--- src/rtl/hb_pkg.sv ---
// hb_pkg: shared halfband width defaults and signed saturation helper
package hb_pkg;
   localparam int HB_N_CH = 2;
   localparam int HB_IN_W = 10;
   localparam int HB_COEF_W = 10;
   localparam int HB_OUT_W = 18;
   localparam int HB_DEPTH = 5;
   localparam int HB_MAX_W = 64;
   function automatic logic signed [HB_MAX_W-1:0] sat_s(input logic signed [HB_MAX_W-1:0] v, input int w);
      logic signed [HB_MAX_W-1:0] hi, lo;
      hi = $signed((HB_MAX_W'(1) << (w - 1)) - HB_MAX_W'(1));
      lo = ~hi;
      return v > hi ? hi : v < lo ? lo : v;
   endfunction
endpackage

--- src/rtl/hb_sat_mul.sv ---
// hb_sat_mul: full-precision signed multiply clamped to OUT_W with overflow flag
module hb_sat_mul import hb_pkg::*; #(
   parameter int IN_W = HB_IN_W,
   parameter int COEF_W = HB_COEF_W,
   parameter int OUT_W = HB_OUT_W
) (
   input  logic signed [IN_W-1:0]   a,
   input  logic signed [COEF_W-1:0] c,
   output logic signed [OUT_W-1:0]  p,
   output logic                     sat
);
   localparam int PW = IN_W + COEF_W;
   logic signed [PW-1:0] prod;
   logic signed [HB_MAX_W-1:0] wide, clip;
   assign prod = PW'(a) * PW'(c);
   assign wide = HB_MAX_W'(prod);
   assign clip = sat_s(wide, OUT_W);
   assign p = clip[OUT_W-1:0];
   assign sat = clip != wide;
endmodule

--- src/rtl/hb_ctap_decim.sv ---
// hb_ctap_decim: halfband center-tap branch, optional 2:1 decimation and delay line
module hb_ctap_decim import hb_pkg::*; #(
   parameter int N_CH = HB_N_CH,
   parameter int IN_W = HB_IN_W,
   parameter int COEF_W = HB_COEF_W,
   parameter int OUT_W = HB_OUT_W,
   parameter int DEPTH = HB_DEPTH,
   parameter int DECIM = 1
) (
   input  logic                   clk,
   input  logic                   rst,
   input  logic                   in_valid,
   input  logic [N_CH*IN_W-1:0]   in_data,
   input  logic [COEF_W-1:0]      coef,
   input  logic                   flush,
   output logic                   out_valid,
   output logic [N_CH*OUT_W-1:0]  out_data,
   output logic [N_CH-1:0]        sat
);
   localparam int FW = $clog2(DEPTH + 1);
   logic [N_CH*OUT_W-1:0] m_data;
   logic [N_CH-1:0] m_sat;
   logic [DEPTH-1:0][N_CH*OUT_W-1:0] d_data;
   logic [DEPTH-1:0][N_CH-1:0] d_sat;
   logic [FW-1:0] fill;
   logic phase, full, accept;
   assign full = fill == FW'(DEPTH);
   assign accept = in_valid && !flush && (DECIM == 0 || !phase);
   for (genvar i = 0; i < N_CH; i++) begin : g_ch
      hb_sat_mul #(.IN_W(IN_W), .COEF_W(COEF_W), .OUT_W(OUT_W)) u_mul (
         .a(in_data[i*IN_W +: IN_W]),
         .c(coef),
         .p(m_data[i*OUT_W +: OUT_W]),
         .sat(m_sat[i])
      );
   end
   // output taps the oldest stage before the shift, so only fully resident samples are flagged valid
   always_ff @(posedge clk or posedge rst)
      if (rst) begin
         phase <= 1'b0;
         fill <= '0;
         d_data <= '0;
         d_sat <= '0;
         out_valid <= 1'b0;
         out_data <= '0;
         sat <= '0;
      end else if (flush) begin
         phase <= 1'b0;
         fill <= '0;
         d_data <= '0;
         d_sat <= '0;
         out_valid <= 1'b0;
         out_data <= '0;
         sat <= '0;
      end else begin
         phase <= phase ^ in_valid;
         out_valid <= accept && full;
         if (accept) begin
            out_data <= d_data[DEPTH-1];
            sat <= d_sat[DEPTH-1];
            d_data[0] <= m_data;
            d_sat[0] <= m_sat;
            for (int k = 1; k < DEPTH; k++) begin
               d_data[k] <= d_data[k-1];
               d_sat[k] <= d_sat[k-1];
            end
            if (!full) fill <= fill + 1'b1;
         end
      end
endmodule

--- config.mk ---
export PLATFORM = ihp-sg13g2
export DESIGN_NAME = hb_ctap_decim
export DESIGN_NICKNAME = d
export VERILOG_FILES = /design/src/rtl/hb_pkg.sv /design/src/rtl/hb_sat_mul.sv /design/src/rtl/hb_ctap_decim.sv
export SDC_FILE = /design/constraint.sdc
export NUM_CORES = 1
export LEC_CHECK = 0
export BUFFER_PORTS_ARGS = -buffer_cell sg13g2_buf_2
export CAP_MARGIN = 15
export CORE_UTILIZATION = 40
export CTS_CLUSTER_DIAMETER = 150
export DETAILED_ROUTE_END_ITERATION = 10
export PLACE_DENSITY = 0.67
export REMOVE_ABC_BUFFERS = 1
export SLEW_MARGIN = 10
export SYNTH_ARGS = -nofsm -noshare
export SYNTH_HDL_FRONTEND = slang
export SYNTH_SLANG_ARGS = --single-unit
--- constraint.sdc ---
create_clock -name clk -period 7.3 [get_ports clk]
set_input_delay 1.46 -clock clk [delete_from_list [all_inputs] [get_ports clk]]
set_output_delay 1.46 -clock clk [all_outputs]
set_load 0.03 [all_outputs]
Word level (Yosys, flattened, before mapping)
Index checks and enable logic that the tools add are counted.
W data, S select, Z words.
{ "totals": {"wordCells": 51, "output_inout_bits": 39, "in_bits": 34, "regBits": 233} }
{ "op_classes": {"order_cmp": 4, "muxes": 17, "mul": 2, "reduce_logical": 7, "addsub": 1, "n_eq_ne": 4, "bitwise": 1} }
{ "op_table": {"columns": ["cell", "count"], "rows": [
  ["$mux W180", 2],
  ["$mux W64", 4],
  ["$ne A64 B20 Y1", 2],
  ["$mux W36", 2],
  ["$gt A20 B18 Y1 const B", 2],
  ["$lt A20 B18 Y1 const B", 2],
  ["$mul A10 B10 Y20", 2],
  ["$mux W10", 2],
  ["$mux W3", 3],
  ["$mux W2", 2],
  ["$add A3 B1 Y3 const B", 1],
  ["$eq A3 B3 Y1 const B", 1],
  ["$logic_and A1 B1 Y1", 3],
  ["$logic_not A1 Y1", 2],
  ["$mux W1", 2],
  ["$ne A2 B2 Y1 const B", 1],
  ["$reduce_and A2 Y1", 1],
  ["$reduce_bool A2 Y1", 1],
  ["$xor A1 B1 Y1", 1]
]} }

Depth between registers and ports, before layout
Gate-level depths: netlist of the first run.
{ "depth": {"depth_word": 7, "depth_mapped": 34, "mapped_depth_nobuf": 21} }

Modules after synthesis
From an unflattened synthesis of the first run, not the netlist that was laid out.
{ "hier_totals": {"hier_cells": 3106, "hier_area_um2": 43577.5} }
{ "modules_own_cells": {"columns": ["module", "seq_area_each_um2", "area_each_um2", "cells_per_inst", "n_inst"], "rows": [
  ["hb_sat_mul", 0.0, 11416.7, 1046, 2],
  ["hb_ctap_decim", 11414.4, 20744.0, 1014, 1]
]} }

Worst setup path before layout of the first run
No wires, ideal clock.
{ "synth_timing": {"kind": "input to register", "startpoint": "input port in_data[1]", "endpoint": "register d_data[0] in the netlist's numbering", "path_stages": 33, "setup_time_ns": 0.128, "path_slack_ns": 2.430, "arrival_time_ns": 4.742, "required_ns": 7.172, "n_path_buf": 12, "cell_sequence": "buf_4 > and2_1 > buf_1 > o21ai_1 > a221oi_1 > a21o_1 > buf_2 > and3_1 > buf_1 > o21ai_1 > buf_1 > a22oi_1 > buf_2 > nand3b_1 > and4_1 > buf_1 > nand4_1 > a21o_1 > a21o_1 > buf_2 > a21o_1 > buf_2 > a221oi_1 > or4_1 > o21ai_1 > a21o_1 > or3_1 > buf_2 > and2_1 > a21o_1 > buf_8 > buf_8 > o21ai_1"} }
{ "synth_via": {"elab_chain_cells": 6, "word_cells_on_any_way": 7, "classes_between": "1 x mul; 2 x order compare; 4 x mux"} }
{ "synth_rtl": {"columns": ["item", "line", "source"], "rows": [
  ["start, declared", "hb_ctap_decim.sv:13", "input logic [N_CH*IN_W-1:0] in_data,"],
  ["$mul A10 B10 Y20 (*)", "hb_sat_mul.sv:15", "assign prod = PW'(a) * PW'(c);"],
  ["$lt A20 B18 Y1", "hb_pkg.sv:13", "return v > hi ? hi : v < lo ? lo : v;"],
  ["$mux W64", "hb_pkg.sv:13", null],
  ["$mux W64 (*)", "hb_pkg.sv:13", null],
  ["$mux W180 (*)", "hb_ctap_decim.sv:58", "if (accept) begin"],
  ["$mux W180 (*)", "hb_ctap_decim.sv:47", "end else if (flush) begin"],
  ["end signal, assigned by index", "hb_ctap_decim.sv:64", "d_data[k] <= d_data[k-1];"],
  ["end, declared", "hb_ctap_decim.sv:23", "logic [DEPTH-1:0][N_CH*OUT_W-1:0] d_data;"]
]} }
Mark *: on every way between the ends. The rest lies on a longest branch, timed or not. The select of a mux whose other input is x is not followed.
A chain may end at the register's enable or synchronous reset.

Worst setup path in the final report of the first run
{ "layout_timing": {"startpoint": "input port coef[3]", "endpoint": "register d_data[31] in the netlist's numbering"} }
{ "layout_via": {"elab_chain_cells": 6, "word_cells_on_any_way": 7, "classes_between": "1 x mul; 2 x order compare; 4 x mux"} }
{ "layout_rtl": {"columns": ["item", "line", "source"], "rows": [
  ["start, declared", "hb_ctap_decim.sv:14", "input logic [COEF_W-1:0] coef,"],
  ["$mul A10 B10 Y20 (*)", "hb_sat_mul.sv:15", null],
  ["$lt A20 B18 Y1", "hb_pkg.sv:13", null],
  ["$mux W64", "hb_pkg.sv:13", null],
  ["$mux W64 (*)", "hb_pkg.sv:13", null],
  ["$mux W180 (*)", "hb_ctap_decim.sv:58", null],
  ["$mux W180 (*)", "hb_ctap_decim.sv:47", null]
]} }
Marks and branches as above.

==> results of run 1 <==
## flip-flops by register name, summed over array words and instances, names as in the netlist
register	count
d_sat	10
out_data	36
sat	2
d_data	180
out_valid	1
phase	1
fill	3
## worst min-delay path by stage
stage	start	to	slack (ns)	depth (start not counted)
floorplan	d_data[0]	d_data[0]	0.26	2
detailed placement	d_sat[4]	d_sat[6]	0.28	2
CTS	d_data[159]	out_data[15]	0.28	2
global route	d_data[54]	d_data[90]	0.28	2
global placement	d_data[84]	d_data[120]	0.28	2
finish	d_data[0]	d_data[0]	0.28	2
## power groups by stage
| stage | combinational [mW] | sequential [mW] | clock (mW) |
|---|---|---|---|
| floorplan | 1.77 | 1.93 | 0 |
| global placement | 2.22 | 1.92 | 0 |
| detailed placement | 2.25 | 1.92 | 0 |
| CTS | 2.25 | 1.91 | 1.23 |
| global route | 2.51 | 1.91 | 1.27 |
| finish | 2.26 | 1.91 | 1.21 |
## layout by cell type (no fill, tap or decap)
| cell | n |
|---|---|
| mux2_1 | 23 |
| or4_1 | 5 |
| mux2_2 | 2 |
| a21oi_1 | 323 |
| a22oi_1 | 69 |
| a221oi_1 | 33 |
| and2_1 | 61 |
| buf_1 | 269 |
| or3_1 | 14 |
| a21oi_2 | 3 |
| and4_1 | 8 |
| nand2b_1 | 58 |
| and3_1 | 17 |
| nor2b_1 | 34 |
| nor4_1 | 10 |
| buf_2 | 73 |
| o21ai_1 | 214 |
| nand4_1 | 46 |
| antennanp | 1 |
| nand3_1 | 52 |
| xnor2_1 | 265 |
| inv_1 | 57 |
| nor3_2 | 2 |
| nor4_2 | 1 |
| nand2_2 | 3 |
| nor2_1 | 134 |
| a21o_1 | 76 |
| or2_2 | 1 |
| nor2_2 | 2 |
| dfrbpq_1 | 233 |
| buf_16 | 42 |
| nor3_1 | 32 |
| inv_2 | 1 |
| or2_1 | 44 |
| nand2_1 | 723 |
| nand3b_1 | 16 |
| xor2_1 | 103 |
## metal layers
metal / part of all wire (%) / up-vias / track usage (%)
Metal3: 43 / 252 / 11.5
Metal5: 0 / - / 0
Metal4: 2.0 / 0 / 0
Metal1: - / 10200 / -
Metal2: 55 / 8417 / 17.8
## cells by family after synthesis
kind of cell	count (synthesis)
compound gates	718
xor+xnor	368
buf+inv	346
flops	233
mux	25
simple gates	1263
## per-stage QoR
stage               setup WS (ns)  util [%]
finish                       1.59      41.8
detailed placement           1.36      39.8
floorplan                  0.0230         -
global route                 1.19      41.8
global placement             1.45      39.8
CTS                          1.66      41.8
## final cells by class
| class | count | area, um^2 | area share (%) |
|---|---|---|---|
| inverter | 57 | 312 | 0.791 |
| clock inverter | 1 | 5.44 | 0.0138 |
| clock buffer | 42 | 1910 | 4.83 |
| multi-input combinational | 2374 | 23200 | 58.8 |
| sequential | 233 | 11400 | 28.9 |
| antenna | 1 | 5.44 | 0.0138 |
| timing repair buffer | 342 | 2610 | 6.63 |
## worst reg2reg max path, stage by stage, from the launching register on
cell	delay, ns
dfrbpq_1	0.18
nor2b_1	0.16
buf_1	0.23
buf_1	0.21
buf_1	0.20
buf_1	0.19
buf_1	0.17
buf_1	0.19
nand2_1	0.09
a21oi_1	0.07
==> flow_summary.json, run 1 <==
{
  "wire_per_inst_um": 21.9,
  "grt_pass1_vias": 18500,
  "setup_viol": 0,
  "drc": 0,
  "syn2layout_area_growth_pct": 3.39,
  "ys_seq_area_share_pct": 29.9,
  "synth.avg_cell_area_um2": 12.9,
  "synth-xor-area-share_pct": 14.0,
  "clockBufferDepth": 3,
  "viasPerCell": 6.18,
  "clkSlewWorstSetupHoldPaths_ns": 0.02,
  "cpPeakStageDelay_ns": 0.25,
  "dieArea_um2": 118000,
  "synth_comb_area_leader": "simple AND/OR/NAND/NOR gates",
  "drtIter0Drc": 876,
  "grt_overflow_total": 0,
  "synth_common_cells": "723 x nand2_1, 323 x a21oi_1, 265 x xnor2_1",
  "cp-endpoint": "d_data[31]",
  "ir_drop_mv": 5.07,
  "crit_path_top_delay_cell": "o21ai_1",
  "r2r_cells": 9,
  "final_antenna_net_count": 0,
  "drtPass1Iterations": 4,
  "antenna_found_initial": 0,
  "ys_ff_latch": 233,
  "rrSetupSlack_ns": 5.47,
  "numCtsBuffers": 39,
  "core_area_um2": 94400,
  "syn_inst": 2953,
  "cap_viol_max_count": 0,
  "finish.instance_area_um2": 39500,
  "startpoint": "coef[3]",
  "cts_sinks": 233,
  "cp-start-kind": "input port",
  "grt_pass1_wl_um": 108000,
  "synth.area.top_cells": "dfrbpq_1 30%, nand2_1 14%, xnor2_1 10%",
  "yosys.area.top_type": "dfrbpq_1",
  "start_util_pct": 40.4,
  "postPlaceCellArea_um2": 37500,
  "place_congestion": 0.453,
  "fill_cells": 6012,
  "wl_um": 66700,
  "drive_gt1_share_pct": 4.26,
  "r2r-end": "out_data[28]",
  "status": "finished, final reports clean",
  "finClkSkew_ns": 0.00601,
  "cp_common_cell": "buf_1",
  "synthMuxAreaShare_pct": 1.20,
  "synthSimpleGateAreaFrac_pct": 27.0,
  "finalSetupTns_ns": 0,
  "leakagePower_nw": 3580,
  "p_clk_share_pct": 22.6,
  "yosysUniqueCellTypes": 38,
  "maxSlewViolCount": 0,
  "rsz0062_at_grt": "false",
  "hold_path.class": "flop to flop",
  "cp_num_cells": 28,
  "cts_setup_buffers": 0,
  "pwr-share-comb_pct": 42.0,
  "yosysMostFrequentCell": "nand2_1",
  "crit_required_ns": 7.43,
  "hold_violations": 0,
  "nWellTaps": 0,
  "synth-compound-area-share_pct": 18.6,
  "die_h_um": 344,
  "layout.cells.non_filler": 3050,
  "pin_count": 73,
  "fin_crit_ns": 5.71,
  "p_per_area_nw_per_um2": 136,
  "tightest_slew_ns": 0.538,
  "crit_fanout": 8,
  "power_mw": 5.38,
  "grt_max_degree": 9,
  "fmax_mhz": 175,
  "clk_latency_ns": 0.25,
  "swShare_pct": 31.9,
  "layout.nets": 3081,
  "wl_metal2_um": 36500,
  "synth_top_cell_area_share_pct": 29.9,
  "htreeDepth": 3,
  "syn_area_um2": 38200,
  "route.metal3.wl_um": 28800,
  "whs_ns": 0.283,
  "power_frac_seq_pct": 35.5,
  "cp-end-kind": "flop",
  "grt_use_total_pct": 7.19,
  "cts_resized": 0,
  "path_buf_inv": 7,
  "internal_power_mw": 3.66,
  "crit_type": "input port to flop",
  "critical_path.top_delay_family": "compound AO/OA/AOI/OAI gates",
  "rows": 81,
  "yosys_warnings": 1,
  "r2r-start": "phase",
  "dp.cells": 3006,
  "clock_tree.root_cell": "buf_16",
  "die_x_um": 344,
  "postCtsHoldBufs": 0,
  "portBuffers": 72,
  "netSwitchingPower_mw": 1.72,
  "via_count": 18800,
  "wl_metal4_um": 1340,
  "drv_fanout": 0,
  "critPathArrivalTime_ns": 5.84,
  "slew_headroom_pct": 78.6,
  "dominantRegCellSynth": "dfrbpq_1",
  "cts_tree": "done",
  "dp_hpwl_um": 54100,
  "fin_crit_sh_pct": 78.2
}
(Power assumes the default switching activity.)
==> inputs of run 2 (changes only) <==
Settings changed: PLACE_DENSITY 0.67 to 0.69.
Clock period 7.3 ns to 5.2 ns, I/O delays scaled along.
==> run 2 against run 1 <==
Clock skew is 0.0033 ns lower. Via count rose by 1.1%. Non-clock buffer count grew 45. Sequential cell count unchanged. Critical path type unchanged.
==> flow_summary.json, run 2 (synthesis gave the netlist of run 1 again) <==
{
  "status": "finished, final reports clean",
  "finalSetupTns_ns": 0,
  "largest_register_ffs": 180,
  "layout.cells.non_filler": 3094,
  "multi_input_comb_area_um2": 23200,
  "critPathArrivalTime_ns": 4.85,
  "postCtsHoldBufs": 0,
  "startpoint": "in_data[1]",
  "antenna_found_initial": 0,
  "mostFrequentLayoutCells": "723 x nand2_1, 323 x a21oi_1, 299 x buf_1, 265 x xnor2_1, 233 x dfrbpq_1",
  "critical_path.top_delay_family": "compound AO/OA/AOI/OAI gates",
  "r2r-start": "phase",
  "clock_tree.root_cell": "buf_16",
  "wl_metal4_um": 2160,
  "rows": 81,
  "slew_headroom_pct": 83.6,
  "drtIter0Drc": 908,
  "hold_violations": 0,
  "via_count": 19000,
  "cts_setup_buffers": 0,
  "cts_sinks": 233,
  "fin_crit_ns": 4.73,
  "die_x_um": 344,
  "core_area_um2": 94400,
  "r2r-end": "out_data[29]",
  "dieArea_um2": 118000,
  "fin_crit_sh_pct": 90.9,
  "setup_viol": 0,
  "cp-end-kind": "flop",
  "drv_fanout": 0,
  "start_util_pct": 40.4,
  "layout.nets": 3126,
  "wl_metal2_um": 36700,
  "grt_pass1_wl_um": 110000,
  "finClkSkew_ns": 0.00275,
  "dp.cells": 3051,
  "tightest_slew_ns": 0.410,
  "path_buf_inv": 5,
  "die_h_um": 344,
  "htreeDepth": 3,
  "crit_fanout": 8,
  "rsz0062_at_grt": "false",
  "final_common_cell": "nand2_1",
  "grt_use_total_pct": 7.31,
  "drive_gt1_share_pct": 4.69,
  "top_layer": "Metal5",
  "ir_drop_mv": 4.11,
  "antenna_cells": 0,
  "cp-start-kind": "input port",
  "cpPeakStageDelay_ns": 0.29,
  "grt_overflow_total": 0,
  "grt_max_degree": 9,
  "drtPass1Iterations": 5,
  "maxSlewViolCount": 0,
  "fin_util_pct": 42.2,
  "syn2layout_area_growth_pct": 4.39,
  "pin_count": 73,
  "cts_resized": 0,
  "cp-endpoint": "d_data[8]",
  "portBuffers": 72,
  "grt_pass1_vias": 18900,
  "dp_hpwl_um": 55600,
  "clkSlewWorstSetupHoldPaths_ns": 0.02,
  "cp_num_cells": 26,
  "crit_required_ns": 5.32,
  "leakagePower_nw": 3570,
  "final_antenna_net_count": 0,
  "cp_common_cell": "o21ai_1",
  "wire_per_inst_um": 21.9,
  "wl_um": 67800,
  "route.metal3.wl_um": 28900,
  "p_per_area_nw_per_um2": 191,
  "clockBufferDepth": 3,
  "register_area_um2": 11400,
  "numCtsBuffers": 39,
  "crit_path_top_delay_cell": "nor4_1",
  "clk_latency_ns": 0.25,
  "place_congestion": 0.476,
  "rrSetupSlack_ns": 3.35,
  "regMostFlops": "d_data",
  "crit_type": "input port to flop",
  "nWellTaps": 0,
  "fill_cells": 5990,
  "fmax_mhz": 212,
  "hold_path.class": "flop to flop",
  "min_from": "d_data[118]",
  "drc": 0,
  "viasPerCell": 6.16,
  "final.setup.worst_slack_ns": 0.473,
  "dp_slack_ns": 0.217,
  "r2r_cells": 9,
  "reg_top3": "d_data (180), out_data (36), d_sat (10)",
  "cts_tree": "done",
  "cap_viol_max_count": 0,
  "power_mw": 7.59
}
==> run 2: changes by cell type in the layout (fill, tap and decap cells not counted), sizes merged <==
| cell | change |
|---|---|
| buf | +45 |
| antennanp | -1 |
==> run 2: worst min-delay path by stage <==
stage,endpoint,slack [ns],depth (start not counted)
after floorplan,d_data[0],0.26,2
after global placement,out_data[1],0.28,2
after detailed placement,d_data[69],0.28,2
after CTS,d_data[142],0.28,2
after global routing,d_data[131],0.30,2
final,d_data[154],0.29,2
==> run 2: final cells by class <==
type	count	share of cell area, %
flip-flops and latches	233	28.7
clock inverters	1	0.0137
inverters	57	0.783
clock buffers	42	4.78
multi-input cells	2374	58.2
repair buffers	387	7.54
==> run 2: power by group <==
group / switching, mW / internal (mW)
clock network: 0.522 / 1.17
logic: 1.87 / 1.34
registers: 0.0391 / 2.64
total: 2.43 / 5.16
==> run 2: stage by stage <==
stage | hold slack, ns | instance area [um^2]
after detailed placement | 0.279 | 37900
final | 0.287 | 39800
after CTS | 0.285 | 39800
after global placement | 0.279 | 37900
after global routing | 0.298 | 39800
after floorplan | 0.263 | 34900
==> run 2: layer usage <==
layer / track usage [%] / vias up
Metal5: 0 / -
Metal4: 0.0464 / 5
Metal3: 11.4 / 317
Metal2: 18.4 / 8470
Metal1: - / 10300
==> run 2: worst reg2reg max path: stages (launching register included) <==
cell,delay (ns)
dfrbpq_1,0.18
nor2b_1,0.27
buf_1,0.23
buf_1,0.18
buf_1,0.18
buf_1,0.19
buf_1,0.15
buf_1,0.17
nand2_1,0.09
a21oi_1,0.08
==> inputs of run 3 (changes only) <==
Clock period 5.2 ns to 4.3 ns, I/O delays scaled along.
==> run 3 against run 2 <==
Core utilization is 5.5 points higher. Power is 33% higher. Die area unchanged. Sequential share of layout area is 3.3 points lower. Critical path depth increased by 3. Largest cell class unchanged.
==> flow_summary.json, run 3 (synthesis gave the netlist of run 1 again) <==
{
  "status": "finished, final reports clean",
  "clockBufferDepth": 3,
  "drive_gt1_share_pct": 8.23,
  "cp-start-kind": "input port",
  "largest_register_ffs": 180,
  "fin_crit_sh_pct": 97.1,
  "dieArea_um2": 118000,
  "final.setup.worst_slack_ns": 0.125,
  "crit_fanout": 7,
  "leakagePower_nw": 3310,
  "htreeDepth": 3,
  "place_congestion": 0.458,
  "ir_drop_mv": 9.22,
  "setup_viol": 0,
  "nWellTaps": 0,
  "fill_cells": 5789,
  "final_common_cell": "nand2_1",
  "layout.cells.non_filler": 3610,
  "crit_path_top_delay_cell": "xor2_1",
  "die_h_um": 344,
  "fmax_mhz": 240,
  "hold_violations": 0,
  "regMostFlops": "d_data",
  "cts_tree": "done",
  "grt_pass1_vias": 20000,
  "p_per_area_nw_per_um2": 225,
  "dp_hpwl_um": 60300,
  "tightest_slew_ns": 0.318,
  "slew_headroom_pct": 87.3,
  "drtPass1Iterations": 5,
  "dp_slack_ns": -0.114,
  "r2r_cells": 8,
  "grt_max_degree": 9,
  "start_util_pct": 40.4,
  "reg_top3": "d_data (180), out_data (36), d_sat (10)",
  "portBuffers": 72,
  "die_x_um": 344,
  "multi_input_comb_area_um2": 23300,
  "maxSlewViolCount": 0,
  "via_count": 20800,
  "drc": 0,
  "finClkSkew_ns": 0.00413,
  "cp_common_cell": "o21ai_1",
  "crit_required_ns": 4.42,
  "pin_count": 73,
  "cp-end-kind": "flop",
  "grt_pass1_wl_um": 116000,
  "clock_tree.root_cell": "buf_16",
  "core_area_um2": 94400,
  "drv_fanout": 0,
  "mostFrequentLayoutCells": "718 x nand2_1, 693 x buf_1, 313 x a21oi_1, 265 x xnor2_1, 233 x dfrbpq_1",
  "rows": 81,
  "antenna_cells": 0,
  "grt_overflow_total": 0,
  "wl_um": 73500,
  "numCtsBuffers": 39,
  "final_antenna_net_count": 0,
  "hold_path.class": "flop to flop",
  "antenna_found_initial": 0,
  "crit_type": "input port to flop",
  "layout.nets": 3642,
  "critPathArrivalTime_ns": 4.30,
  "dp.cells": 3503,
  "clkSlewWorstSetupHoldPaths_ns": 0.02,
  "hold_depth": 2,
  "grt_use_total_pct": 7.78,
  "syn2layout_area_growth_pct": 17.9,
  "cpPeakStageDelay_ns": 0.18,
  "clk_latency_ns": 0.25,
  "rsz0062_at_grt": "true",
  "drtIter0Drc": 1031,
  "cts_sinks": 233,
  "fin_crit_ns": 4.17,
  "viasPerCell": 5.76,
  "register_area_um2": 11400,
  "cap_viol_max_count": 0,
  "wire_per_inst_um": 20.4
}
==> run 3: cell count changes in the layout (fill, tap and decap cells not counted), moves of 5 or more <==
cell,before,now
buf_4,1,16
buf_2,85,142
nand2_2,3,8
buf_1,299,693
a21oi_2,3,13
buf_8,2,42
buf_16,42,52
nand2_1,723,718
a21oi_1,323,313
==> run 3: what timing repair did <==
action / 4_1_cts / 5_1_grt
setup buffers: 0 / 65
setup endpoints to repair: 0 / 37
resized for setup: 0 / 98
hold buffers: 0 / 0
==> run 3: path summary, 6_finish.rpt <==
path / to / from / slack (ns)
max in group asynchronous: out_data[31] / rst / 2.29
worst max-delay path: d_data[16] / coef[3] / 0.13
worst min-delay path: d_data[0] / d_data[0] / 0.28
worst max register to register: d_data[100] / phase / 2.63
min in group asynchronous: d_data[122] / rst / 0.97
worst min register to register: d_data[0] / d_data[0] / 0.28
==> run 3: where the power goes <==
group | switching [mW] | internal, mW
combinational | 2.54 | 2.27
sequential | 0.0484 | 3.19
clock | 0.634 | 1.42
==> run 3: metal layers <==
metal	track usage, %	up-vias	wire (um)
Metal1	-	11300	-
Metal2	19.4	9120	40000
Metal3	12.2	355	31100
Metal4	0.0821	0	2340
Metal5	0	-	0
==> run 3: layout make-up <==
class	count	area share (%)
Multi-Input combinational cell	2374	51.9
Sequential cell	233	25.4
Timing Repair Buffer	903	17.8
Clock buffer	42	4.24
Inverter	57	0.702
Clock inverter	1	0.0121
==> run 3: critical path, delay by kind of cell <==
family / cells / cell delay, ns
AND/OR/NAND/NOR: 6 / 0.67
XOR/XNOR: 5 / 0.72
buffers and inverters: 9 / 1.00
AO/OA/AOI/OAI: 9 / 1.04
==> run 3: metrics by stage <==
step / hold slack (ns) / utilization, % / setup TNS [ns] / total power, mW / instance area, um^2
6_report: 0.284 / 47.7 / 0 / 10.1 / 45000
5_1_grt: 0.287 / 47.7 / -1.82 / 10.7 / 45000
4_1_cts: 0.275 / 46.4 / 0 / 9.89 / 43800
3_5_place_dp: 0.277 / 44.4 / -2.57 / 7.81 / 41900
3_3_place_gp: 0.277 / 44.4 / -0.640 / 7.75 / 41900
2_1_floorplan: 0.263 / - / -398.63 / 6.29 / 34900
